[config.mk]
export PLATFORM = asap7
export DESIGN_NAME = fetch_unit
export DESIGN_NICKNAME = d
export VERILOG_FILES = /design/src/rtl/fetch_unit.sv
export SDC_FILE = /design/constraint.sdc
export NUM_CORES = 1
export LEC_CHECK = 0
export BUFFER_PORTS_ARGS = -buffer_cell BUFx2_ASAP7_75t_R
export CORE_UTILIZATION = 50
export CORNER = BC
export DETAILED_ROUTE_END_ITERATION = 10
export PLACE_DENSITY = 0.77
export SLEW_MARGIN = 20
export SYNTH_ARGS = -nofsm -noshare
export SYNTH_HDL_FRONTEND = slang
export SYNTH_SLANG_ARGS = --single-unit
export TNS_END_PERCENT = 100
[constraint.sdc]
# times in ps, capacitances in fF
create_clock -name clk -period 490 [get_ports clk]
set_input_delay 24.5 -clock clk [delete_from_list [all_inputs] [get_ports clk]]
set_output_delay 24.5 -clock clk [all_outputs]
set_load 0.5 [all_outputs]
[src/rtl/fetch_unit.sv]
// Instruction fetch unit: IDLE/REQ/HOLD handshake with instruction memory,
// PC sequencing with branch/jump. Optional InstrCount port via FETCH_INSTR_COUNT_EN.
module fetch_unit #(
  parameter logic [31:0] RESET_PC = 32'h0000_0000
) (
  input  logic        clk,
  input  logic        reset,
  output logic        ImemReq,
  output logic [31:0] ImemAddr,
  input  logic        ImemAck,
  input  logic [31:0] ImemData,
  input  logic        Stall,
  input  logic [1:0]  Branch,
  input  logic        Zero,
  output logic        InstrValid,
  output logic [31:0] Instr,
  output logic [5:0]  OPCode,
  output logic [5:0]  FCode,
  output logic [31:0] PC,
  output logic [31:0] PCPlus4
`ifdef FETCH_INSTR_COUNT_EN
  ,
  output logic [31:0] InstrCount
`endif
);

  typedef enum logic [1:0] {IDLE, REQ, HOLD} state_t;

  state_t      state;
  logic [31:0] br_off;
  logic [31:0] jmp_tgt;
  logic [31:0] next_pc;
  logic        taken;

  assign ImemAddr = PC;
  assign PCPlus4  = PC + 32'd4;
  assign OPCode   = Instr[31:26];
  assign FCode    = Instr[5:0];

  always_comb begin
    br_off  = {{14{Instr[15]}}, Instr[15:0], 2'b00};
    jmp_tgt = {PCPlus4[31:28], Instr[25:0], 2'b00};
    taken   = ((Branch == 2'b00) && Zero) || ((Branch == 2'b01) && !Zero);
    next_pc = PCPlus4;
    if (taken)
      next_pc = PCPlus4 + br_off;
    else if (Branch == 2'b10)
      next_pc = jmp_tgt;
  end

  // ImemReq/InstrValid are registered alongside the state so they never glitch.
  always_ff @(posedge clk or posedge reset) begin
    if (reset) begin
      state      <= IDLE;
      PC         <= RESET_PC;
      Instr      <= '0;
      ImemReq    <= 1'b0;
      InstrValid <= 1'b0;
    end else begin
      case (state)
        IDLE: begin
          state   <= REQ;
          ImemReq <= 1'b1;
        end
        REQ: begin
          if (ImemAck) begin
            state      <= HOLD;
            Instr      <= ImemData;
            ImemReq    <= 1'b0;
            InstrValid <= 1'b1;
          end
        end
        HOLD: begin
          if (!Stall) begin
            state      <= REQ;
            PC         <= next_pc;
            ImemReq    <= 1'b1;
            InstrValid <= 1'b0;
          end
        end
        default: begin
          state      <= IDLE;
          ImemReq    <= 1'b0;
          InstrValid <= 1'b0;
        end
      endcase
    end
  end

`ifdef FETCH_INSTR_COUNT_EN
  always_ff @(posedge clk or posedge reset) begin
    if (reset)
      InstrCount <= '0;
    else if (state == HOLD && !Stall)
      InstrCount <= InstrCount + 32'd1;
  end
`endif

endmodule

### Word-level counts from Yosys, hierarchy flattened

Cells that the tools add are included.
Widths: inputs -> output; s select.

* $add $sub $neg: 2
* equality and inequality tests: 6
* multiplexer cells: 11
* bitwise logic cells: 2
* reductions and logical operators: 10

Operator list (number)
* $add 32x3->32 const B: 1
* $add 32x32->32: 1
* $mux 32: 1
* $mux 28: 1
* $pmux 1 s3: 2
* $pmux 2 s3: 1
* $reduce_and 2->1: 3
* $eq 2x1->1 const B: 2
* $eq 2x2->1 const B: 2
* $logic_not 2->1: 2
* $mux 1: 4
* $mux 2: 2
* $ne 2x2->1 const B: 2
* $reduce_and 3->1: 1
* $logic_and 1x1->1: 2
* $not 1->1: 2
* $logic_not 1->1: 1
* $logic_or 1x1->1: 1

* register bits after elaboration: 68
* input port bits: 39
* output and inout port bits: 142
* word-level logic and storage cells: 36

### Depth between registers and ports, before layout

Gate-level depths: netlist of run 1.

* word-level depth: 4
* depth in mapped cells: 17
* mapped depth without buffers: 16

### Least setup slack after synthesis of run 1

Ideal clock, no wire load.

* path type: register -> register
* from: register PC[2] (netlist: ImemAddr[2])
* to: register PC[29] (netlist: ImemAddr[29])
* setup time: 14.7 ps
* arrival: 436.2 ps
* data required time: 475.3 ps
* setup slack: 39.2 ps
* cell stages (with the launch flop): 18
* buffers on the path: 1
* clock period less this slack: 450.8 ps
* path through: DFFASRHQNx1 > BUFx2 > XOR2x2 > INVx1 > FAx1 > FAx1 > OR4x1 > OA21x2 > OA31x2 > OR5x1 > AND3x1 > OR5x1 > AO32x1 > OA211x2 > XNOR2x1 > NAND2x1 > XNOR2x1 > OA21x2

* longest elaborated chain between the ends: 3

Ends and longest elaborated chain
* start: declaration: RTL line 19 `output logic [31:0] PC,`
* start signal: assignment: RTL line 76 `PC <= next_pc;`
* $add 32x3->32: RTL line 36 `assign PCPlus4 = PC + 32'd4;`
* named net PCPlus4[3]: RTL line 20 `output logic [31:0] PCPlus4`
* $add 32x32->32: RTL line 46 `next_pc = PCPlus4 + br_off;`
* $mux 32: RTL line 45 `if (taken)`

The timed path passes the listed nets, and every way through them passes these cells.
A chain may end at the register's enable or synchronous reset.

### Final worst setup path of run 1

* from: register PC[2] (netlist: ImemAddr[2])
* to: register PC[29] (netlist: ImemAddr[29])

* longest elaborated chain between the ends: 3

Ends and longest elaborated chain (RTL line)
* $add 32x3->32 (*): 36
* $add 32x32->32: 46
* $mux 32 (*): 45

Mark *: on every way between the ends. The rest lies on a longest branch, timed or not.

==> results of run 1 <==
-- state kept, by name, indices dropped and copies added, names as in the netlist --
| signal | flops |
|---|---|
| ImemAddr | 30 |
| ImemReq | 1 |
| Instr | 32 |
| InstrValid | 1 |
| state | 1 |
-- cells by family (layout without fill, tap and decap cells) --
kind of cell / after synthesis / count (layout) / share of synthesized area [%]
and+or+nand+nor: 267 / 267 / 24.96
AOI/OAI and AO/OA: 249 / 249 / 28.37
buffers and inverters: 211 / 373 / 12.35
DFF: 65 / 65 / 24.44
xor gates and xnor gates: 52 / 52 / 8.344
adders and majority gates: 10 / 10 / 1.446
other: 2 / 71 / 0.08677
-- per-layer routing --
metal,up-vias,wire length [µm]
M1,3300,-
M2,4866,946
M3,783,1282
M4,114,368
M5,0,97
M6,0,0
M7,-,0
-- report_power, final --
group	internal [mW]	total [mW]	switching [mW]
Combinational	1.04	1.95	0.913
Sequential	0.351	0.508	0.157
Clock	0.0542	0.142	0.0874
Total	1.45	2.60	1.16
-- timing repair --
action                                  CTS  global route
endpoints found under the hold margin    34             1
setup buffers                             0             0
endpoints found under the setup margin    0             0
hold buffers                             64             1
-- cell type report --
cell class / count / area, µm² / share of cell area (%)
clock buffers: 10 / 0.9914 / 0.8332
clock inverters: 6 / 0.5249 / 0.4411
inverters: 109 / 4.826 / 4.056
multi-input cells: 578 / 63.66 / 53.50
flip-flops and latches: 65 / 24.64 / 20.71
well taps: 104 / 3.033 / 2.549
tie cells: 71 / 3.106 / 2.610
repair buffers: 248 / 18.21 / 15.30
-- worst max-delay path, cell delays in order, from the launching register on --
cell         delay (ps)
DFFASRHQNx1          46
BUFx3                24
OR3x1                27
INVx1                15
NOR2x1               16
FAx1                 38
OR4x1                33
OA21x2               18
OA31x2               18
OR5x1                29
AND3x1               21
OR5x1                37
AO32x1               27
OA211x2              26
XNOR2x1              16
NAND2x1              14
XNOR2x1              19
OA21x2               16
-- synth_stat cells, types with 6 or more instances --
master | count | area share (%)
INVx1 | 106 | 4.6
NOR2x1 | 15 | 1.3
AND4x1 | 7 | 0.71
AND3x1 | 27 | 2.3
OR5x1 | 11 | 1.3
OR2x2 | 23 | 2.0
OA21x2 | 88 | 8.9
NOR3x1 | 8 | 1.3
OR3x1 | 54 | 4.7
DFFASRHQNx1 | 65 | 24
OA22x2 | 6 | 0.87
XNOR2x2 | 45 | 7.2
AO32x1 | 10 | 1.2
OR4x1 | 26 | 2.6
AND2x2 | 20 | 1.7
AO221x1 | 10 | 1.4
OA31x2 | 6 | 1.3
MAJx2 | 8 | 1.0
NAND2x1 | 67 | 5.8
BUFx2 | 96 | 6.9
OA211x2 | 19 | 2.2
AOI21x1 | 21 | 2.4
OAI21x1 | 12 | 1.4
AO21x1 | 52 | 4.5
-- cells in the final DEF, fill, tap and decap left out, drive strengths merged, types with 8 or more instances in the layout --
| master | n |
|---|---|
| AND2 | 20 |
| AND3 | 27 |
| AO21 | 53 |
| AO221 | 10 |
| AO32 | 10 |
| AOI21 | 21 |
| BUF | 258 |
| DFFASRHQN | 65 |
| INV | 115 |
| MAJ | 8 |
| NAND2 | 67 |
| NOR2 | 15 |
| NOR3 | 8 |
| OA21 | 88 |
| OA211 | 19 |
| OAI21 | 12 |
| OR2 | 23 |
| OR3 | 55 |
| OR4 | 26 |
| OR5 | 11 |
| TIEHI | 65 |
| XNOR2 | 50 |
-- worst max-delay path by stage --
stage / slack (ps) / end / from / cells after the start
after floorplan: 39 / ImemAddr[29] / ImemAddr[2] / 17
after global placement: 44 / ImemAddr[29] / ImemAddr[2] / 17
after detailed placement: 39 / ImemAddr[29] / ImemAddr[2] / 17
after CTS: 35 / ImemAddr[29] / ImemAddr[2] / 17
after global routing: 18 / ImemAddr[29] / ImemAddr[2] / 17
final: 34 / ImemAddr[29] / ImemAddr[2] / 17
==> impl_results.md, run 1 <==
- Cell count after synthesis: 856
- Placed cell areas: 112.7 µm²
- First-pass GRT wire length: 4.126 mm
- Critical path launch point type: register
- Distinct cell type count after synthesis: 45
- FFs w/ async S/R, synth: 100.0%
- Port-buffer cells: 174
- Fin crit share: 93.13%
- Die ar.: 262.4 µm²
- Largest net degree at the start of global routing: 66
- # resized after CTS: 0
- # fillers: 1,089
- Final Hold Violating Endpoints: 0
- Avg WL per Cell: 2.262 µm
- CTS tree: built
- Layout Nets: 1,123
- Fin. max-slew vios: 0
- Ratio of cells with drive above 1 in the final layout: 45.91%
- Setup Viol. Count Final: 0
- Chip Height: 16.20 µm
- Starting DRT DRC Count: 228
- Dominant synthesized flop cell: DFFASRHQNx1
- M2 GRT Util: 27.97%
- Status: complete, no violations
- Area Growth Syn to Fin: 18.02%
- Gr ovfl total: 0
- CP Capture Type: register
- RR Endpoint: ImemAddr[29]
- Post-Layout Cell Count: 1,191
- Initial core utilization: 50.76%
- Reg-to-reg slack, setup: 34 ps
- Setup TNS: 0 ps
- Max_cap viols: 0
- Vias: 9,063
- Cell total after placement: 1,110
- Syn. warnings: 1
- Clk_skew: 3.074 ps
- GRT Util Overall: 12.18%
- WHS Endpoint: Instr[12]
- Detailed-route DRC error count: 0
- Clock insertion delay at the later pin of the skew report: 49 ps
- Sink Count: 65
- Leak: 69.74 nW
- Fmax: 2191 MHz
- Layout Cell Area excl Fill: 119.0 µm²
- Worst-Margin Slew: 222.8 ps
- Worst hold-check path type: input pin to register
- Drt pass-1 iters: 4
- Origin of the critical flop-to-flop path: ImemAddr[2]
- Relative slew slack: 30.38%
- Routability-driven placement congestion ratio: 0.5869
- Worst VDD drop: 5.267 mV
- Tmin final: 456.3 ps
- Reg2Reg Depth: 17
- Clock Pin Slew Worst Setup and Hold Paths: 19 ps
- Longest Clk Path Bufs: 2
- M4 Use GR: 4.243%
- Antenna diode count: 0
- Via density: 7.610
- Critical path class: register to register
- Yosys reg bits: 65
- GR Util M3: 24.01%
- Boundary Pins: 181
- Width of the chip: 16.20 µm
- Cell Rows: 52
- Pwr dens: 21,880 nW/µm²
- CTS root buf: BUFx4
- Core area: 198.6 µm²
- H-tree depth: 3
- Cts bufs inserted: 9
- Final ANT Viol Nets: 0
- DP Wirelength: 1.994 mm
- DP Worst Slack: 38.57 ps
- PnR Total Power: 2.603 mW
- GR peak layer: M2
- CP max FO: 12
- Sequential cell area fraction in the yosys report: 24.44%
- Worst hold slack: 3.140 ps
- Hold_sp: ImemData[12]
- Hold Path Depth: 3
- Vias in the first global route: 8,097
- Arr. time, crit path: 492 ps
- Final core occ: 59.90%
- Routed wire length: 2.694 mm
- RSZ-0062 raised after global routing: false
- Synthesized area per cell: 0.1178 µm²
- Mapped cell area: 100.8 µm²
- CP required: 526 ps
- Worst setup margin: 33.67 ps
No activity file was read; power rests on OpenSTA's default activity.
==> inputs of run 2 (changes only) <==
--- a/config.mk
+++ b/config.mk
@@ -10,6 +10,7 @@
 export CORNER = BC
 export DETAILED_ROUTE_END_ITERATION = 10
 export PLACE_DENSITY = 0.77
+export RECOVER_POWER = 100
 export SLEW_MARGIN = 20
 export SYNTH_ARGS = -nofsm -noshare
 export SYNTH_HDL_FRONTEND = slang
==> run 2 against run 1 <==
  * Hold slack better by 0.47 ps
  * The flow now finishes with violations (capacitance limit, slew limit)
  * Clock skew down 0.20 ps
  * Total power about the same
==> impl_results.md, run 2 (same netlist as run 1, synthesis figures left out) <==
- Vias: 9,109 (+0.51%)
- Gr ovfl total: 0 (unchanged)
- Worst hold slack: 3.612 ps (+0.4725 ps)
- Area Growth Syn to Fin: 17.82%
- CP required: 526 ps (about the same)
- Pwr dens: 21,910 nW/µm² (+0.17%)
- Failing checks: capacitance limit, slew limit
- DP Worst Slack: 38.57 ps (unchanged)
- Largest net degree at the start of global routing: 66 (unchanged)
- Worst hold-check path type: input pin to register
- CP max FO: 12 (unchanged)
- Boundary Pins: 181 (unchanged)
- CTS tree: built
- Sink Count: 65 (unchanged)
- Commonest non-fill, non-tap cell in the layout: BUFx2
- # resized after CTS: 0 (unchanged)
- Worst VDD drop: 5.281 mV (+0.27%)
- Initial core utilization: 50.76% (unchanged)
- H-tree depth: 3 (unchanged)
- PnR Total Power: 2.603 mW (about the same)
- Final core occ: 59.80% (-0.10 points)
- Status: finished with violations
- Tmin final: 463.7 ps (+7.345 ps)
- Starting DRT DRC Count: 242 (+6.1%)
- Placed cell areas: 112.7 µm² (unchanged)
- Vias in the first global route: 8,097 (unchanged)
- Cell total after placement: 1,110 (unchanged)
- Via density: 7.648 (+0.51%)
- Arr. time, crit path: 499 ps (+7 ps)
- DP Wirelength: 1.994 mm (unchanged)
- Fin. max-slew vios: 66 (+66)
- Setup TNS: 0 ps (unchanged)
- CTS root buf: BUFx4
- Clock Pin Slew Worst Setup and Hold Paths: 19 ps (about the same)
- Relative slew slack: -32.53% (-63 points)
- Clk_skew: 2.878 ps (-0.1958 ps)
- Port-buffer cells: 174 (unchanged)
- Max_cap viols: 2 (+2)
- Fin crit share: 94.63% (+1.5 points)
- Antenna diode count: 0 (unchanged)
- Most frequent cells in the layout: BUFx2, INVx1, OA21x2
- Layout Cell Area excl Fill: 118.8 µm² (-0.17%)
- Slowest stage delay, CP: 45 ps (about the same)
- Core area: 198.6 µm² (unchanged)
- Die ar.: 262.4 µm² (unchanged)
- Ratio of cells with drive above 1 in the final layout: 45.26% (-0.64 points)
- Worst-Margin Slew: 424.1 ps (+201.3 ps)
- Crit-path cells: BUFx2 > OR3x1 > INVx1 > NOR2x1 > FAx1 > OR4x1 > OA21x2 > OA31x2 > OR5x1 > AND3x1 > OR5x1 > AO32x1 > OA211x2 > XNOR2x1 > NAND2x1 > XNOR2x1 > OA21x2
- Final ANT Viol Nets: 0 (unchanged)
- Chip Height: 16.20 µm (unchanged)
- Fmax: 2157 MHz (-1.6%)
- Longest Clk Path Bufs: 2 (unchanged)
- Post-Layout Cell Count: 1,191 (unchanged)
- Detailed-route DRC error count: 0 (unchanged)
- Max reg flops: 32 (unchanged)
- Cts bufs inserted: 9 (unchanged)
- First-pass GRT wire length: 4.126 mm (unchanged)
- Cell Rows: 52 (unchanged)
- Largest register by flop count: Instr
- Drt pass-1 iters: 4 (unchanged)
- Avg WL per Cell: 2.265 µm (+0.15%)
- Critical path class: register to register
- Layout Nets: 1,123 (unchanged)
- Width of the chip: 16.20 µm (unchanged)
- Routed wire length: 2.698 mm (+0.15%)
- Clock insertion delay at the later pin of the skew report: 49 ps (about the same)
- RSZ-0062 raised after global routing: false
- Leak: 69.38 nW (-0.51%)
- Reg-to-reg slack, setup: 26 ps (-7 ps)
- Final Hold Violating Endpoints: 0 (unchanged)
- GRT Util Overall: 12.18% (unchanged)
- Critical path launch point type: register
- Crit-path slowest cell: DFFASRHQNx1
- Routability-driven placement congestion ratio: 0.5869 (unchanged)
- Setup Viol. Count Final: 0 (unchanged)
- CP Capture Type: register
- Worst setup margin: 26.32 ps (-7.345 ps)
-- run 2: layer usage --
| layer | vias to the layer above | wire length, µm | part of all wire, % | global-route usage, % |
|---|---|---|---|---|
| M1 | 3299 | - | - | - |
| M2 | 4915 | 941 | 35 | 27.97 |
| M3 | 776 | 1285 | 48 | 24.01 |
| M4 | 119 | 373 | 14 | 4.243 |
| M5 | 0 | 98 | 3.6 | 3.351 |
| M6 | 0 | 0 | 0 | 0 |
| M7 | - | 0 | 0 | 0 |
-- run 2: area by class of cell --
class                      instances  area [µm²]
inverter                         109       4.768
clock buffer                      10      0.9914
tap                              104       3.033
sequential                        65       24.64
clock inverter                     6      0.5249
timing repair buffer             248       18.11
fill                            1099       79.85
multi-input combinational        578       63.61
tie                               71       3.106
-- run 2: report_power, final --
group	switching (mW)	total [mW]	internal, mW
combinational	0.911	1.95	1.04
clock	0.0875	0.142	0.0542
sequential	0.157	0.509	0.352
total	1.16	2.60	1.45
-- run 2: worst paths after layout --
check / startpoint / endpoint / cells after the start
setup / recovery: ImemAddr[2] / ImemAddr[29] / 17
hold / removal: ImemData[12] / Instr[12] / 3
setup reg to reg: ImemAddr[2] / ImemAddr[29] / 17
hold reg to reg: ImemAddr[14] / ImemAddr[14] / 1
max in group asynchronous: reset / ImemAddr[13] / 2
min in group asynchronous: reset / Instr[20] / 2
-- run 2: what timing repair did --
| action | in CTS | in global routing |
|---|---|---|
| hold buffers | 64 | 1 |
| endpoints found under the hold margin | 34 | 1 |
| setup buffers | 0 | 0 |
-- run 2: critical path, delay by kind of cell, from the launching register on --
| family | cells | cell delay [ps] |
|---|---|---|
| AND/OR/NAND/NOR | 7 | 178 |
| AO/OA/AOI/OAI | 5 | 106 |
| flip-flops | 1 | 45 |
| buffers and inverters | 2 | 44 |
| adder cells (fa/ha/maj) | 1 | 39 |
| XOR/XNOR | 2 | 35 |
==> inputs of run 3 (changes only) <==
--- a/config.mk
+++ b/config.mk
@@ -6,10 +6,10 @@
 export NUM_CORES = 1
 export LEC_CHECK = 0
 export BUFFER_PORTS_ARGS = -buffer_cell BUFx2_ASAP7_75t_R
-export CORE_UTILIZATION = 50
+export CORE_UTILIZATION = 31
 export CORNER = BC
 export DETAILED_ROUTE_END_ITERATION = 10
-export PLACE_DENSITY = 0.77
+export PLACE_DENSITY = 0.55
 export RECOVER_POWER = 100
 export SLEW_MARGIN = 20
 export SYNTH_ARGS = -nofsm -noshare
==> constraint.sdc (replaced) <==
# times in ps, capacitances in fF
create_clock -name clk -period 410 [get_ports clk]
set_input_delay 20.5 -clock clk [delete_from_list [all_inputs] [get_ports clk]]
set_output_delay 20.5 -clock clk [all_outputs]
set_load 0.5 [all_outputs]
==> run 3 against run 2 <==
  * The run ends with capacitance limit, setup timing unresolved
  * Die area is 53% higher
  * Flip-flop and latch count stayed put
  * Hold slack better by 1.0 ps
  * Register-to-register slack worse by 39 ps
  * Sequential power is 12% higher
  * Setup slack worse by 39 ps
  * Combinational power is 31% higher
  * Global-route usage is 3.5 points lower
  * Clock-buffer cell count is 1 lower
  * Largest power group unchanged
  * Highest routed layer unchanged
  * Total power is 27% higher
==> impl_results.md, run 3 (same netlist as run 1, synthesis figures left out) <==
- Reg-to-reg slack, setup: -13 ps (-39 ps)
- M2 WL: 1.242 mm (+32%)
- Final core occ: 39.06% (-21 points)
- Longest Clk Path Bufs: 2 (unchanged)
- Vias: 9,096 (-0.14%)
- Drt pass-1 iters: 4 (unchanged)
- Clock Pin Slew Worst Setup and Hold Paths: 25 ps (+6 ps)
- DP Worst Slack: -5.030 ps (-43.60 ps)
- Routability-driven placement congestion ratio: 0.5866 (about the same)
- Arr. time, crit path: 460 ps (-40 ps)
- Status: finished with violations
- Largest net degree at the start of global routing: 55 (-17%)
- Fin crit share: 103.2% (+8.6 points)
- CP required: 447 ps (-79 ps)
- Layout Nets: 1,179 (+5.0%)
- Most frequent cells in the layout: BUFx2, INVx1, OA21x2
- Area Growth Syn to Fin: 24.14%
- First-pass GRT wire length: 4.440 mm (+7.6%)
- M2 GRT Util: 21.59% (-6.4 points)
- Clk_skew: 5.436 ps (+2.558 ps)
- Detailed-route DRC error count: 0 (unchanged)
- Die ar.: 401.4 µm² (+53%)
- Worst hold-check path type: input pin to register
- Worst hold slack: 4.655 ps (+1.042 ps)
- Final ANT Viol Nets: 0 (unchanged)
- Sink Count: 65 (unchanged)
- H-tree depth: 3 (unchanged)
- Worst setup margin: -13.10 ps (-39.42 ps)
- Initial core utilization: 31.46% (-19 points)
- GR peak layer: M2
- Via density: 7.134 (-6.7%)
- Routed wl M4: 317 µm (-15%)
- Critical path launch point type: register
- Comb power frac: 77.2% (+2.2 points)
- Internal power: 1.861 mW (+29%)
- Hold_sp: ImemData[2]
- Detail Route M3 WL: 1.343 mm (+4.5%)
- Pwr dens: 26,420 nW/µm² (+21%)
- Net Sw Power: 1.445 mW (+25%)
- Relative slew slack: 4.627% (+37 points)
- Cts bufs inserted: 9 (unchanged)
- Setup Viol. Count Final: 12 (+12)
- Boundary Pins: 181 (unchanged)
- RSZ-0062 raised after global routing: true
- Width of the chip: 20.03 µm (+24%)
- CP max FO: 8 (-4)
- PnR Total Power: 3.306 mW (+27%)
- Tmin final: 423.1 ps (-40.58 ps)
- Routed wire length: 2.973 mm (+10%)
- CTS root buf: BUFx4
- Leak: 73.82 nW (+6.4%)
- Chip Height: 20.03 µm (+24%)
- GR Util M3: 16.41% (-7.6 points)
- Fmax: 2364 MHz (+9.6%)
- Worst VDD drop: 4.333 mV (-18%)
- Critical path class: register to register
- Ratio of cells with drive above 1 in the final layout: 48.56% (+3.3 points)
- M4 Use GR: 2.972% (-1.3 points)
- Sw frac: 43.71% (-0.70 points)
- Clock share of power: 5.6% (+0.2 points)
- Reg2Reg Depth: 20 (+3)
- DP Wirelength: 2.259 mm (+13%)
- Avg WL per Cell: 2.332 µm (+2.9%)
- Part of the power in registers: 17.2% (-2.4 points)
- RR Endpoint: ImemAddr[27]
- Largest register by flop count: Instr
- Hold Path Depth: 4 (+1)
- CTS tree: built
- WHS Endpoint: Instr[2]
- Antenna diode count: 0 (unchanged)
- Worst-Margin Slew: 305.2 ps (-118.9 ps)
- GRT Util Overall: 8.725% (-3.5 points)
- Gr ovfl total: 0 (unchanged)
- CP Capture Type: register
- Commonest non-fill, non-tap cell in the layout: BUFx2
- Origin of the critical flop-to-flop path: ImemAddr[2]
- Failing checks: capacitance limit, setup timing
- Cell Rows: 66 (+27%)
- Max reg flops: 32 (unchanged)
- Clock insertion delay at the later pin of the skew report: 51 ps (+3 ps)
- Core area: 320.4 µm² (+61%)
- Port-buffer cells: 174 (unchanged)
- Max_cap viols: 1 (-1)
- Vias in the first global route: 8,202 (+1.3%)
- Final Hold Violating Endpoints: 0 (unchanged)
- Fin. max-slew vios: 0 (-100%)
- Starting DRT DRC Count: 162 (-33%)
run 3: cell count changes in the layout (fill, tap and decap cells not counted), sizes merged:
cell     previous run  this run
BUF               258       313
CKINVDC             0         2
INV               115       114
run 3: through the flow:
stage	setup TNS, ps	area, µm²	instances
after floorplan	-64.08	103.9	925
after global placement	-3.320	117.0	1176
after detailed placement	-5.218	117.0	1176
after CTS	-23.75	124.1	1261
after global routing	-207.5	125.2	1275
final	-63.90	125.2	1275
run 3: power groups by stage:
stage               combinational, mW  clock [mW]  sequential (mW)
CTS                              2.50       0.190            0.568
global placement                 2.47           0            0.576
floorplan                        2.03           0            0.522
detailed placement               2.47           0            0.576
global route                     2.67       0.197            0.580
finish                           2.55       0.186            0.569
run 3: worst max path at each step:
| stage | from | end | depth (start not counted) |
|---|---|---|---|
| 2_1_floorplan | ImemAddr[2] | ImemAddr[29] | 17 |
| 3_5_place_dp | ImemAddr[2] | ImemAddr[29] | 17 |
| 4_1_cts | ImemAddr[2] | ImemAddr[29] | 17 |
| 6_report | ImemAddr[2] | ImemAddr[27] | 20 |
| 3_3_place_gp | ImemAddr[3] | ImemAddr[29] | 17 |
| 5_1_grt | ImemAddr[3] | ImemAddr[29] | 17 |
run 3: what timing repair did:
action | in CTS | in global routing
pin swaps | 0 | 19
setup buffers | 0 | 14
setup endpoints to repair | 4 | 16
hold buffers | 69 | 0
gates resized for setup | 0 | 11
hold endpoints to repair | 35 | 0
run 3: area by class of cell:
class	count	area (µm²)
clock buffers	9	0.9185
clock inverters	7	1.152
fillers	1732	195.3
inverters	109	4.870
multi-input cells	578	63.64
flip-flops and latches	65	24.64
well taps	132	3.849
tie cells	71	3.106
repair buffers	304	22.98
run 3: metal layers:
layer	up-vias	share of wire [%]
M7	-	0
M6	0	0
M5	0	2.4
M4	98	11
M3	591	45
M2	4993	42
M1	3414	-
run 3: worst max-delay path, cell delays in order, from the launching register on:
cell and delay [ps]:
DFFASRHQNx1 50, BUFx6f 19, OR3x1 24, INVx1 11, NOR2x1 14, FAx1 23, BUFx3 21, BUFx3 15
AND3x1 19, OA31x2 22, OR5x1 16, AND3x2 21, BUFx3 14, BUFx6f 11, OA21x2 17, OA211x2 21
OA22x2 21, OA21x2 19, XNOR2x1 15, AO21x1 14, OA21x2 16
